## config.mk

```make
export PLATFORM = asap7
export DESIGN_NAME = fetch_controller
export DESIGN_NICKNAME = d
export VERILOG_FILES = /design/src/rtl/fetch_controller.sv
export SDC_FILE = /design/constraint.sdc
export NUM_CORES = 1
export LEC_CHECK = 0
export BUFFER_PORTS_ARGS = -buffer_cell BUFx4_ASAP7_75t_R
export CELL_PAD_IN_SITES_DETAIL_PLACEMENT = 0
export CELL_PAD_IN_SITES_GLOBAL_PLACEMENT = 1
export CORE_UTILIZATION = 44
export CORNER = WC
export CTS_CLUSTER_SIZE = 25
export DETAILED_ROUTE_END_ITERATION = 10
export PLACE_DENSITY_LB_ADDON = 0.1
export SLEW_MARGIN = 20
export SYNTH_ARGS = -nofsm -noshare
export SYNTH_HDL_FRONTEND = slang
export SYNTH_SLANG_ARGS = --single-unit
```

## constraint.sdc

```tcl
# times in ps, capacitances in fF
create_clock -name Clk -period 580 [get_ports Clk]
set_input_delay 58 -clock Clk [delete_from_list [all_inputs] [get_ports Clk]]
set_output_delay 58 -clock Clk [all_outputs]
set_load 2 [all_outputs]
```

## src/rtl/fetch_controller.sv

```systemverilog
// Instruction fetch sequencer: owns the PC, fetches from a combinational-read
// instruction memory and buffers words in a 2-entry queue for decode.
module fetch_controller #(
    parameter logic [31:0] RESET_PC = 32'h0000_0000,
    parameter int          IM_WORDS = 512
) (
    input  logic        Clk,
    input  logic        Rst,
    output logic [31:0] IM_Address,
    input  logic [31:0] IM_Instruction,
    input  logic        Redirect,
    input  logic [31:0] RedirectPC,
    input  logic        Halt,
    input  logic        Resume,
    output logic        Dec_Valid,
    input  logic        Dec_Ready,
    output logic [31:0] Dec_Instruction,
    output logic [31:0] Dec_PCPlus4,
    output logic        Fault,
    output logic [31:0] FetchCount
);

    localparam logic [31:0] LIMIT = 32'(IM_WORDS * 4);

    typedef enum logic [1:0] {
        S_IDLE,
        S_RUN,
        S_HALT
    } state_t;

    state_t           state_q;
    logic [31:0]      pc_q;
    logic [1:0]       count_q;
    logic [1:0]       count_d;
    logic [1:0][31:0] instr_q;
    logic [1:0][31:0] pcp4_q;
    logic             fault_q;
    logic [31:0]      fcount_q;

    logic       pop;
    logic       opp;
    logic       push;
    logic       oor;
    logic       redir;
    logic [1:0] wr_idx;

    always_comb begin
        pop     = (count_q != 2'd0) & Dec_Ready;
        opp     = (state_q == S_RUN) & ~Halt & ~Redirect
                & ((count_q < 2'd2) | pop);
        push    = opp & (pc_q < LIMIT);
        oor     = opp & (pc_q >= LIMIT);
        redir   = Redirect & (state_q != S_IDLE);
        wr_idx  = count_q - {1'b0, pop};
        count_d = count_q + {1'b0, push} - {1'b0, pop};
        if (redir) begin
            count_d = 2'd0;
        end
    end

    always_ff @(posedge Clk) begin
        if (!Rst) begin
            state_q  <= S_IDLE;
            pc_q     <= RESET_PC;
            count_q  <= 2'd0;
            instr_q  <= '0;
            pcp4_q   <= '0;
            fault_q  <= 1'b0;
            fcount_q <= 32'd0;
        end else begin
            count_q <= count_d;
            unique case (state_q)
                S_IDLE: state_q <= S_RUN;
                S_RUN: begin
                    if (Halt || oor) begin
                        state_q <= S_HALT;
                    end
                    if (oor) begin
                        fault_q <= 1'b1;
                    end
                end
                S_HALT: begin
                    if (Resume && !Halt) begin
                        state_q <= S_RUN;
                        fault_q <= 1'b0;
                    end
                end
                default: state_q <= S_IDLE;
            endcase
            if (redir) begin
                pc_q <= {RedirectPC[31:2], 2'b00};
            end else begin
                // Head shifts forward on pop; a push lands behind what remains.
                if (pop) begin
                    instr_q[0] <= instr_q[1];
                    pcp4_q[0]  <= pcp4_q[1];
                end
                if (push) begin
                    instr_q[wr_idx[0]] <= IM_Instruction;
                    pcp4_q[wr_idx[0]]  <= pc_q + 32'd4;
                    pc_q               <= pc_q + 32'd4;
                    fcount_q           <= fcount_q + 32'd1;
                end
            end
        end
    end

    assign IM_Address      = {pc_q[31:2], 2'b00};
    assign Dec_Valid       = (count_q != 2'd0);
    assign Dec_Instruction = instr_q[0];
    assign Dec_PCPlus4     = pcp4_q[0];
    assign Fault           = fault_q;
    assign FetchCount      = fcount_q;

endmodule

```

* Word-level counts from Yosys, hierarchy flattened *
Cells that the tools add are included.

word-level totals
  register bits = 197
  output and inout bits = 130

cells by class
  add/subtract/negate cells = 5
  order comparisons = 5
  eq/ne operators = 5
  mux-type cells = 20
  bitwise gates (word level) = 12
  reduce and logical (&&, ||, !) cells = 13

operator list
  cell                   number
  $mux 32                11
  $bwmux 64              2
  $add 32x1->32 const B  1
  $add 32x3->32 const B  1
  $demux 32 s1           1
  $ge 32x12->1 const B   1
  $lt 32x12->1 const B   1
  $reduce_bool 2->1      4
  $and 1x1->1            7
  $pmux 2 s3             1
  $mux 2                 2
  $ne 2x2->1 const B     2
  $not 1->1              4
  $reduce_and 2->1       2
  $reduce_and 3->1       1
  $add 2x1->2            1
  $eq 2x1->1 const B     1
  $eq 2x2->1 const B     1
  $logic_and 1x1->1      2
  $logic_not 2->1        1
  $lt 1x2->1 const B     1
  $lt 2x2->1 const B     1
  $mux 1                 2
  $ne 2x1->1 const B     1
  8 further kinds        8

* Depth between registers and ports, before layout *
Gate-level depths: netlist of run 1.

  depth after elaboration = 9
  depth in mapped cells = 9

* Least setup slack after synthesis of run 1 *
OpenSTA, ideal clock, no wires.

  path type = flip-flop to flip-flop
  from = register fcount_q[8], in the netlist FetchCount[8]
  to = register fcount_q[31], in the netlist FetchCount[31]
  library setup time = 28.3 ps
  arrival time = 472.4 ps
  required time = 551.7 ps
  setup slack = 79.3 ps
  stages on the path, launching flop included = 8
  clock period less this slack = 500.7 ps
  cells stage by stage = DFFHQNx1 > OR5x2 > OR4x2 > NOR2x2 > BUFx6f > AND4x2 > AND3x1 > OA21x2

on the way
  cells in the longest elaborated chain, start to end = 1

RTL lines
  element                 line  source
  from (decl)             38    logic [31:0] fcount_q;
  from (signal assigned)  102   fcount_q <= fcount_q + 32'd1;
  $add 32x1->32           102

No other way between the ends.
A chain may end at the register's enable or synchronous reset.

* Worst setup path in the final report of run 1 *
  from = register state_q[0]
  to = register instr_q[53] (netlist name)

on the way
  cells in the longest elaborated chain, start to end = 6
  elaborated cells on any way between the ends = 9
  classes of those cells = 1 x eq/ne; 6 x bitwise; 2 x reduce/logical

RTL lines
  element                              line  source
  from (decl)                          31    state_t state_q;
  from (signal assigned)               63    state_q <= S_IDLE;
  from (signal assigned)               73    S_IDLE: state_q <= S_RUN;
  from (signal assigned)               76    state_q <= S_HALT;
  $eq 2x1->1                           49    opp = (state_q == S_RUN) & ~Halt & ~Redirect
  $and 1x1->1 (2 in a row)             49
  $and 1x1->1                          50    & ((count_q < 2'd2) | pop);
  $and 1x1->1                          51    push = opp & (pc_q < LIMIT);
  $reduce_and 2->1 (no source line) *  --
  to (signal, indexed assignment)      99    instr_q[wr_idx[0]] <= IM_Instruction;
  to (decl)                            35    logic [1:0][31:0] instr_q;

Mark *: on every way between the ends. The rest lies on a longest branch, timed or not.

==> results of run 1 <==
stage by stage:
stage | setup slack, ps | std cells | hold WS (ps) | instance area (sq um)
floorplan | 79.34 | 1062 | 74.71 | 134.5
detailed placement | 46.31 | 1217 | 77.93 | 145.9
global placement | 49.06 | 1217 | 77.28 | 145.9
global route | 13.33 | 1291 | 0.3746 | 154.9
CTS | 40.41 | 1287 | 0.4382 | 154.6
finish | 32.02 | 1291 | 6.743 | 154.9
power by group:
part           total, mW  internal (mW)  switching, mW
sequential         0.328          0.322        0.00555
combinational     0.0841         0.0423         0.0401
clock              0.268          0.152          0.116
total              0.680          0.516          0.161
state kept, by name, summed over array words and instances, names as in the netlist:
register,flops
Dec_Instruction,32
FetchCount,32
instr_q,32
state_q,2
Dec_PCPlus4,32
count_q,2
pcp4_q,30
Fault,1
pc_q,30
synthesized netlist by cell type, types with 2 or more instances:
library cell,n
OR5x2,2
INVx1,180
OR4x1,6
AND5x1,3
AO32x1,35
AND4x1,9
AOI221x1,32
OR5x1,2
XNOR2x2,23
NAND3x1,2
BUFx2,177
NOR3x1,2
AOI21x1,6
OA21x2,32
OAI22x1,19
AND2x2,60
OAI21x1,9
AND4x2,6
AO21x1,33
NAND2x1,44
BUFx3,9
OA211x2,68
BUFx4f,2
OR2x2,7
AND3x1,30
BUFx6f,2
DFFHQNx1,193
NOR2x1,32
OR3x1,18
XNOR2x1,4
OR4x2,4
layer usage:
metal  vias up  part of all wire, %
M6           0                    0
M2        4737                   42
M3         457                   45
M4         113                  8.5
M1        3582                    -
M5           0                  3.8
M7           -                    0
worst paths after layout:
check	from	end	slack [ps]	cells after the start
worst min register to register	pcp4_q[48]	Dec_PCPlus4[16]	72	1
worst max register to register	state_q[0]	instr_q[53]	32	7
worst min-delay path	RedirectPC[11]	pc_q[11]	7	4
worst max-delay path	state_q[0]	instr_q[53]	32	7
worst register-to-register path: stages, from the launching register on:
cell and delay, ps:
DFFHQNx1 102, INVx1 45, AND5x2 78, AND3x1 95, NAND2x1 36, BUFx5 82, NAND2x1 44, OA211x2 44
cells by family after synthesis:
kind of cell	after synthesis
buf+inv	370
xor+xnor	28
compound gates	237
other cells	1
flops	193
simple gates	232
layout make-up:
class                      count  area [sq um]  area share, %
clock inverter                 8        0.7144         0.4613
multi-input combinational    497         56.03          36.18
tie                            2       0.08748        0.05648
sequential                   193         56.28          36.34
clock buffer                  23         5.118          3.304
tap                          128         3.732          2.410
timing repair buffer         260         25.03          16.16
inverter                     180         7.888          5.093
==> qor.txt, run 1 <==
CTS H-tree lvls: 4
postcts setup bufs: 0
layout net count: 1221
Arr. time, crit path: 651 ps
vias per cell: 6.885
die area: 379.4 sq um
CP max FO: 46
Core Area: 301.4 sq um
IO Count: 200
Netlist cell types: 41
fin crit share: 94.48%
Slew Limit Headroom: 36.27%
routing usage on M2: 20.74%
Routed WL: 2764 um
Reg clk slew, reported paths: 26 ps
Seq/Total Area, Yosys: 41.87%
Starting Density: 44.60%
TritonCTS buffer count: 17
commonest non-fill, non-tap cell in the layout: BUFx4
Post-Syn Area: 134.4 sq um
RSZ-0062 raised after global routing: false
Tmin final: 548.0 ps
routability cong.: 0.5228
simple-gate area share of the yosys netlist: 16.24%
CTS root buffer: BUFx4
maximum clock path buffer count: 2
Compound-Gate Fraction of Synth Area: 22.05%
DRC viols: 0
Synth-to-Final Area Change: 15.22%
CP top delay family: simple AND/OR/NAND/NOR gates
crit path cell chain: INVx1, AND5x2, AND3x1, NAND2x1, BUFx5, NAND2x1, OA211x2
share of layout cells above drive strength 1: 43.08%
Die X: 19.48 um
Worst Tran Pin Value: 203.9 ps
First-pass DRT Iterations: 4
Fin Setup TNS: 0 ps
Synth top area share: 41.87%
row count: 64
Critical Path Start Type: register
grt M4 use: 3.921%
vias in the first global route: 8252
syn avg cell area: 0.1267 sq um
overall routing resource usage: 8.850%
largest net degree at the start of global routing: 63
final setup fails: 0
Synth Register Bits: 193
Worst setup EP type: register
hold_buf cts: 39
peak supply drop: 2.181 mV
leading post-synthesis cells by cell area: DFFHQNx1, BUFx2, OA211x2, INVx1, AOI221x1
Syn Inst Count: 1061
DR WL/cell: 2.141 um
Critical Path Max Stage Delay: 102 ps
Clock Latency Late Sink: 128 ps
Adder-Cell Fraction of Synth Area: 0%
WL M2: 1172 um
critical-path cell with the highest stage delay: DFFHQNx1
Layout fillers: 1601
total power: 0.6796 mW
number of routed nets with antenna violations: 0
CTS tree: built
Leak Pwr: 2365 nW
DP HPWL: 1905 um
M4 WL: 235 um
leading area contributor after synthesis: DFFHQNx1
Most Crowded Layer GR: M2
max-slew violation count: 0
largest family of logic cells by synthesized area: compound AO/OA/AOI/OAI gates
Pwr Density: 4388 nW/um^2
CTS resizes: 0
Worst EP required: 683 ps
M3 wire len: 1250 um
WS Path Type: reg -> reg
ant diodes: 0
Buf/Inv on CP: 2
Crit path top cell by count: NAND2x1
post-synthesis xor/xnor area fraction: 3.384%
f_max: 1825 MHz
Synth warnings: 1
async set or reset register ratio after synthesis: 0%
Fin Clk Skew: 9.479 ps
via count: 8889
final design utilization: 51.39%
global-route wire length before repair: 4293 um
clock sinks: 193
max cap viols: 0
Congestion Overflow GR: 0
status: completed
final hold vios: 0
HP Class: in -> reg
IO Port Bufs: 195
Synth Flop Type: DFFHQNx1
chip height: 19.48 um
highest-count cells in the layout ignoring fill and taps: BUFx4, DFFHQNx1, INVx1
M3 Track Usage GR: 16.24%
starting DRC count in detailed routing: 243
Note: power is estimated with default switching activity, not from simulation.
==> run 2: changes to the inputs <==
Settings changed: CORE_ASPECT_RATIO set to 0.7.
==> qor.txt, run 2 (synthesis gave the netlist of run 1 again) <==
crit path cell chain: NAND2x1, AND2x4, XNOR2x2, NAND2x1, BUFx3, OA211x2
Crit path top cell by count: NAND2x1
CP max FO: 41 (-11%)
IO Port Bufs: 195 (unchanged)
overall routing resource usage: 9.059% (+0.21 points)
Layout fillers: 1548 (-3.3%)
Core Area: 298.3 sq um (-1.0%)
worst hold start: IM_Instruction[14]
M3 Track Usage GR: 15.46% (-0.78 points)
Routed WL: 2850 um (+3.1%)
First-pass DRT Iterations: 4 (unchanged)
HP Class: in -> reg
Synth-to-Final Area Change: 16.20%
DP Worst Slack: 45.49 ps (-0.8191 ps)
WS Path Type: reg -> reg
via count: 8926 (+0.42%)
largest net degree at the start of global routing: 65 (+3.2%)
RR Endpoint: instr_q[38]
IO Count: 200 (unchanged)
DP HPWL: 1976 um (+3.7%)
Worst Hold Path EP: instr_q[46]
multi-input logic area: 56.03 sq um (unchanged)
worst setup margin: 39.34 ps (+7.321 ps)
Reg clk slew, reported paths: 32 ps (+6 ps)
Buf/Inv on CP: 1 (-1)
max-slew violation count: 0 (unchanged)
Leak Pwr: 2358 nW (-0.28%)
max cap viols: 0 (unchanged)
Tmin final: 540.7 ps (-7.321 ps)
R2R cell count: 6 (-1)
global-route wire length before repair: 4444 um (+3.5%)
highest-count cells in the layout ignoring fill and taps: BUFx4, DFFHQNx1, INVx1
grt M4 use: 4.217% (+0.30 points)
vias per cell: 7.017 (+1.9%)
maximum clock path buffer count: 2 (unchanged)
sequential cell area: 56.28 sq um (unchanged)
Starting Density: 45.07% (+0.47 points)
Congestion Overflow GR: 0 (unchanged)
Fin Clk Skew: 10.71 ps (+1.235 ps)
Crit. path cell count: 6 (-1)
CTS resizes: 0 (unchanged)
Critical Path Max Stage Delay: 100 ps (-2 ps)
peak supply drop: 2.310 mV (+5.9%)
FF-to-FF Start: count_q[1]
clock sinks: 193 (unchanged)
Worst setup EP type: register
Clock Latency Late Sink: 132 ps (+4 ps)
reg-to-reg slack, setup: 39 ps (+7 ps)
total power: 0.6796 mW (about the same)
f_max: 1850 MHz (+1.4%)
final hold vios: 0 (unchanged)
routability cong.: 0.5407 (+3.4%)
Most Crowded Layer GR: M2
CTS H-tree lvls: 4 (unchanged)
Worst Tran Pin Value: 218.9 ps (+14.92 ps)
CTS tree: built
commonest non-fill, non-tap cell in the layout: BUFx4
status: completed
Placed Instance Area: 145.1 sq um (-0.56%)
ant diodes: 0 (unchanged)
Arr. time, crit path: 646 ps (-5 ps)
die area: 380.5 sq um (+0.29%)
DRC viols: 0 (unchanged)
worst hold path stage count: 3 (-1)
row count: 53 (-17%)
CP top delay family: simple AND/OR/NAND/NOR gates
TritonCTS buffer count: 17 (unchanged)
crit path from: count_q[1]
number of routed nets with antenna violations: 0 (unchanged)
vias in the first global route: 8369 (+1.4%)
fin crit share: 93.22% (-1.3 points)
CTS root buffer: BUFx4
Critical Path Start Type: register
critical-path cell with the highest stage delay: BUFx3
final setup fails: 0 (unchanged)
Worst EP required: 685 ps (+3 ps)
Pwr Density: 4351 nW/um^2 (-0.84%)
chip height: 16.62 um (-15%)
Die X: 22.89 um (+18%)
starting DRC count in detailed routing: 265 (+9.1%)
share of layout cells above drive strength 1: 43.22% (+0.15 points)
RSZ-0062 raised after global routing: false
layout net count: 1223 (+0.16%)
DR WL/cell: 2.241 um (+4.7%)
routing usage on M2: 22.17% (+1.4 points)
Slew Limit Headroom: 31.60% (-4.7 points)
Finished Cell Area: 156.2 sq um (+0.86%)
Fin Setup TNS: 0 ps (unchanged)
-- run 2: per-stage QoR --
| stage | hold WS [ps] | utilization (%) | cells |
|---|---|---|---|
| final | 12.16 | 52.37 | 1272 |
| after global routing | 2.413 | 52.37 | 1272 |
| after CTS | 1.179 | 52.30 | 1269 |
| after detailed placement | 77.91 | 48.65 | 1196 |
| after global placement | 77.72 | 48.65 | 1196 |
| after floorplan | 74.71 | - | 1062 |
-- run 2: worst min-delay path, cell delays in order --
cell	delay [ps]
BUFx2	23
BUFx4	38
OA211x2	47
-- run 2: what timing repair did --
item / CTS / global route
hold buffers: 41 / 3
setup buffers: 0 / 0
endpoints found under the hold margin: 48 / 3
-- run 2: how the worst max path moves through the flow --
stage	end	slack, ps
2_1_floorplan	FetchCount[31]	79
3_3_place_gp	instr_q[37]	54
3_5_place_dp	instr_q[37]	45
4_1_cts	Dec_PCPlus4[15]	43
5_1_grt	instr_q[38]	18
6_report	instr_q[38]	39
-- run 2: layout make-up --
type                    instances  area share [%]
clock inverters                14           2.623
multi-input cells             497           35.87
well taps                     106           1.979
tie cells                       2         0.05600
repair buffers                262           15.96
inverters                     180           5.049
flip-flops and latches        193           36.03
clock buffers                  18           2.436
-- run 2: per-layer routing --
metal | wire length, um | part of all wire, % | vias to the layer above
M7 | 0 | 0 | -
M4 | 240 | 8.4 | 136
M6 | 0 | 0 | 0
M2 | 1285 | 45 | 4792
M5 | 121 | 4.2 | 0
M3 | 1203 | 42 | 411
M1 | - | - | 3587
-- run 2: power breakdown --
group | switching, mW | internal, mW
combinational | 0.0405 | 0.0422
sequential | 0.00511 | 0.321
clock | 0.140 | 0.128
==> run 3: changes to the inputs <==
--- a/config.mk
+++ b/config.mk
@@ -15,5 +15,4 @@
 export DETAILED_ROUTE_END_ITERATION = 10
 export PLACE_DENSITY_LB_ADDON = 0.1
-export SLEW_MARGIN = 20
 export SYNTH_ARGS = -nofsm -noshare
 export SYNTH_HDL_FRONTEND = slang
==> constraint.sdc (replaced) <==
# times in ps, capacitances in fF
create_clock -name Clk -period 580 [get_ports Clk]
set_input_delay 116 -clock Clk [delete_from_list [all_inputs] [get_ports Clk]]
set_output_delay 116 -clock Clk [all_outputs]
set_load 2 [all_outputs]
==> qor.txt, run 3 (synthesis gave the netlist of run 1 again) <==
worst setup margin: 46.91 ps (+7.571 ps)
Critical Path Start Type: register
overall routing resource usage: 8.947% (-0.11 points)
final hold vios: 0 (unchanged)
Synth-to-Final Area Change: 12.77%
Die X: 22.89 um (unchanged)
Starting Density: 45.07% (unchanged)
First-pass DRT Iterations: 4 (unchanged)
global-route wire length before repair: 4322 um (-2.7%)
Leak Pwr: 2331 nW (-1.1%)
f_max: 1876 MHz (+1.4%)
starting DRC count in detailed routing: 226 (-15%)
worst hold path stage count: 3 (unchanged)
IO Port Bufs: 195 (unchanged)
vias in the first global route: 7993 (-4.5%)
CP max FO: 22 (-46%)
Worst EP required: 676 ps (-9 ps)
Worst Hold Path EP: state_q[0]
CTS resizes: 0 (unchanged)
IO Count: 200 (unchanged)
highest-count cells in the layout ignoring fill and taps: BUFx4, DFFHQNx1, INVx1
status: completed
sequential share of power: 48.9% (+0.8 points)
vias per cell: 7.121 (+1.5%)
critical-path cell with the highest stage delay: DFFHQNx1
Tmin final: 533.1 ps (-7.571 ps)
die area: 380.5 sq um (unchanged)
WHS: 42.71 ps (+30.55 ps)
chip height: 16.62 um (unchanged)
commonest non-fill, non-tap cell in the layout: BUFx4
max-slew violation count: 0 (unchanged)
DP Worst Slack: 26.81 ps (-18.68 ps)
Fin Clk Skew: 8.449 ps (-2.264 ps)
Reg clk slew, reported paths: 26 ps (-6 ps)
hold_buf cts: 0 (-100%)
peak supply drop: 2.043 mV (-12%)
fin crit share: 91.91% (-1.3 points)
Sw Share: 24.03% (-3.3 points)
Congestion Overflow GR: 0 (unchanged)
Clock Latency Late Sink: 129 ps (-3 ps)
postcts setup bufs: 0 (unchanged)
R2R cell count: 7 (+1)
Core Area: 298.3 sq um (unchanged)
crit path cell chain: NAND2x1, AND2x4, XNOR2x2, AND2x2, OR4x1, BUFx5, OAI22x1
DR WL/cell: 2.285 um (+2.0%)
share of layout cells above drive strength 1: 41.16% (-2.1 points)
Net Switching: 0.1608 mW (-14%)
routability cong.: 0.5416 (+0.17%)
Layout fillers: 1583 (+2.3%)
row count: 53 (unchanged)
final setup fails: 0 (unchanged)
DP HPWL: 1997 um (+1.1%)
TritonCTS buffer count: 17 (unchanged)
Worst setup EP type: register
clock share of power: 39.0% (-0.5 points)
HP Class: in -> reg
Routed WL: 2813 um (-1.3%)
DRC viols: 0 (unchanged)
CTS root buffer: BUFx4
P_int: 0.5058 mW (+3.0%)
RSZ-0062 raised after global routing: false
max cap viols: 0 (unchanged)
Fin Setup TNS: 0 ps (unchanged)
reg-to-reg slack, setup: 47 ps (+8 ps)
CTS H-tree lvls: 4 (unchanged)
number of routed nets with antenna violations: 0 (unchanged)
Critical Path Max Stage Delay: 91 ps (-9 ps)
Combinational Power Share: 12.0% (-0.4 points)
Worst Tran Pin Value: 209.4 ps (-9.423 ps)
clock sinks: 193 (unchanged)
worst hold start: Halt
WS Path Type: reg -> reg
layout net count: 1182 (-3.4%)
CTS tree: built
largest net degree at the start of global routing: 77 (+18%)
FF-to-FF Start: count_q[1]
Arr. time, crit path: 630 ps (-16 ps)
ant diodes: 0 (unchanged)
Pwr Density: 4413 nW/um^2 (+1.4%)
maximum clock path buffer count: 2 (unchanged)
via count: 8766 (-1.8%)
RR Endpoint: Dec_PCPlus4[24]
Slew Limit Headroom: 34.55% (+2.9 points)
[run 3: metrics by stage]
step | instances | instance area [sq um] | utilization [%] | total power [mW]
after floorplan | 1062 | 134.5 | - | 0.3957
after global placement | 1199 | 145.7 | 48.85 | 0.4199
after detailed placement | 1199 | 145.7 | 48.85 | 0.4198
after CTS | 1231 | 151.6 | 50.82 | 0.6739
after global routing | 1231 | 151.6 | 50.82 | 0.6864
final | 1231 | 151.6 | 50.82 | 0.6689
[run 3: final cells by class]
class / instances / area [sq um] / share of cell area (%)
Clock buffer: 25 / 4.986 / 3.289
Inverter: 180 / 7.888 / 5.203
Sequential cell: 193 / 56.28 / 37.13
Tie cell: 2 / 0.08748 / 0.05771
Multi-Input combinational cell: 497 / 56.03 / 36.96
Timing Repair Buffer: 221 / 22.34 / 14.74
Clock inverter: 7 / 0.8894 / 0.5867
Tap cell: 106 / 3.091 / 2.039
[run 3: how the worst max path moves through the flow]
stage / from / endpoint / slack (ps) / cells past startpoint
floorplan: FetchCount[8] / FetchCount[31] / 79 / 7
global placement: Dec_Ready / Dec_PCPlus4[5] / 27 / 8
detailed placement: Dec_Ready / Dec_PCPlus4[5] / 27 / 8
CTS: count_q[1] / Dec_PCPlus4[27] / 52 / 7
global route: count_q[1] / instr_q[37] / 33 / 7
finish: count_q[1] / Dec_PCPlus4[24] / 47 / 7
[run 3: layer usage]
layer | vias up | wire (um) | track usage, %
M1 | 3505 | - | -
M2 | 4704 | 1242 | 21.71
M3 | 414 | 1176 | 14.94
M4 | 141 | 273 | 4.925
M5 | 2 | 120 | 2.823
M6 | 0 | 0 | 0
M7 | - | 0 | 0
[run 3: power by group through the flow]
stage          Sequential, mW  Combinational (mW)  Clock, mW
2_1_floorplan           0.338              0.0579          0
3_3_place_gp            0.339              0.0814          0
3_5_place_dp            0.339              0.0813          0
4_1_cts                 0.327              0.0816      0.265
5_1_grt                 0.328              0.0849      0.274
6_report                0.327              0.0806      0.261
[run 3: worst max-delay path: cells and delay by family, from the launching register on]
family,cells,cell delay (ps)
and+or+nand+nor,4,223
DFF,1,91
xor gates and xnor gates,1,86
buffers and inverters,1,55
AOI/OAI and AO/OA,1,30
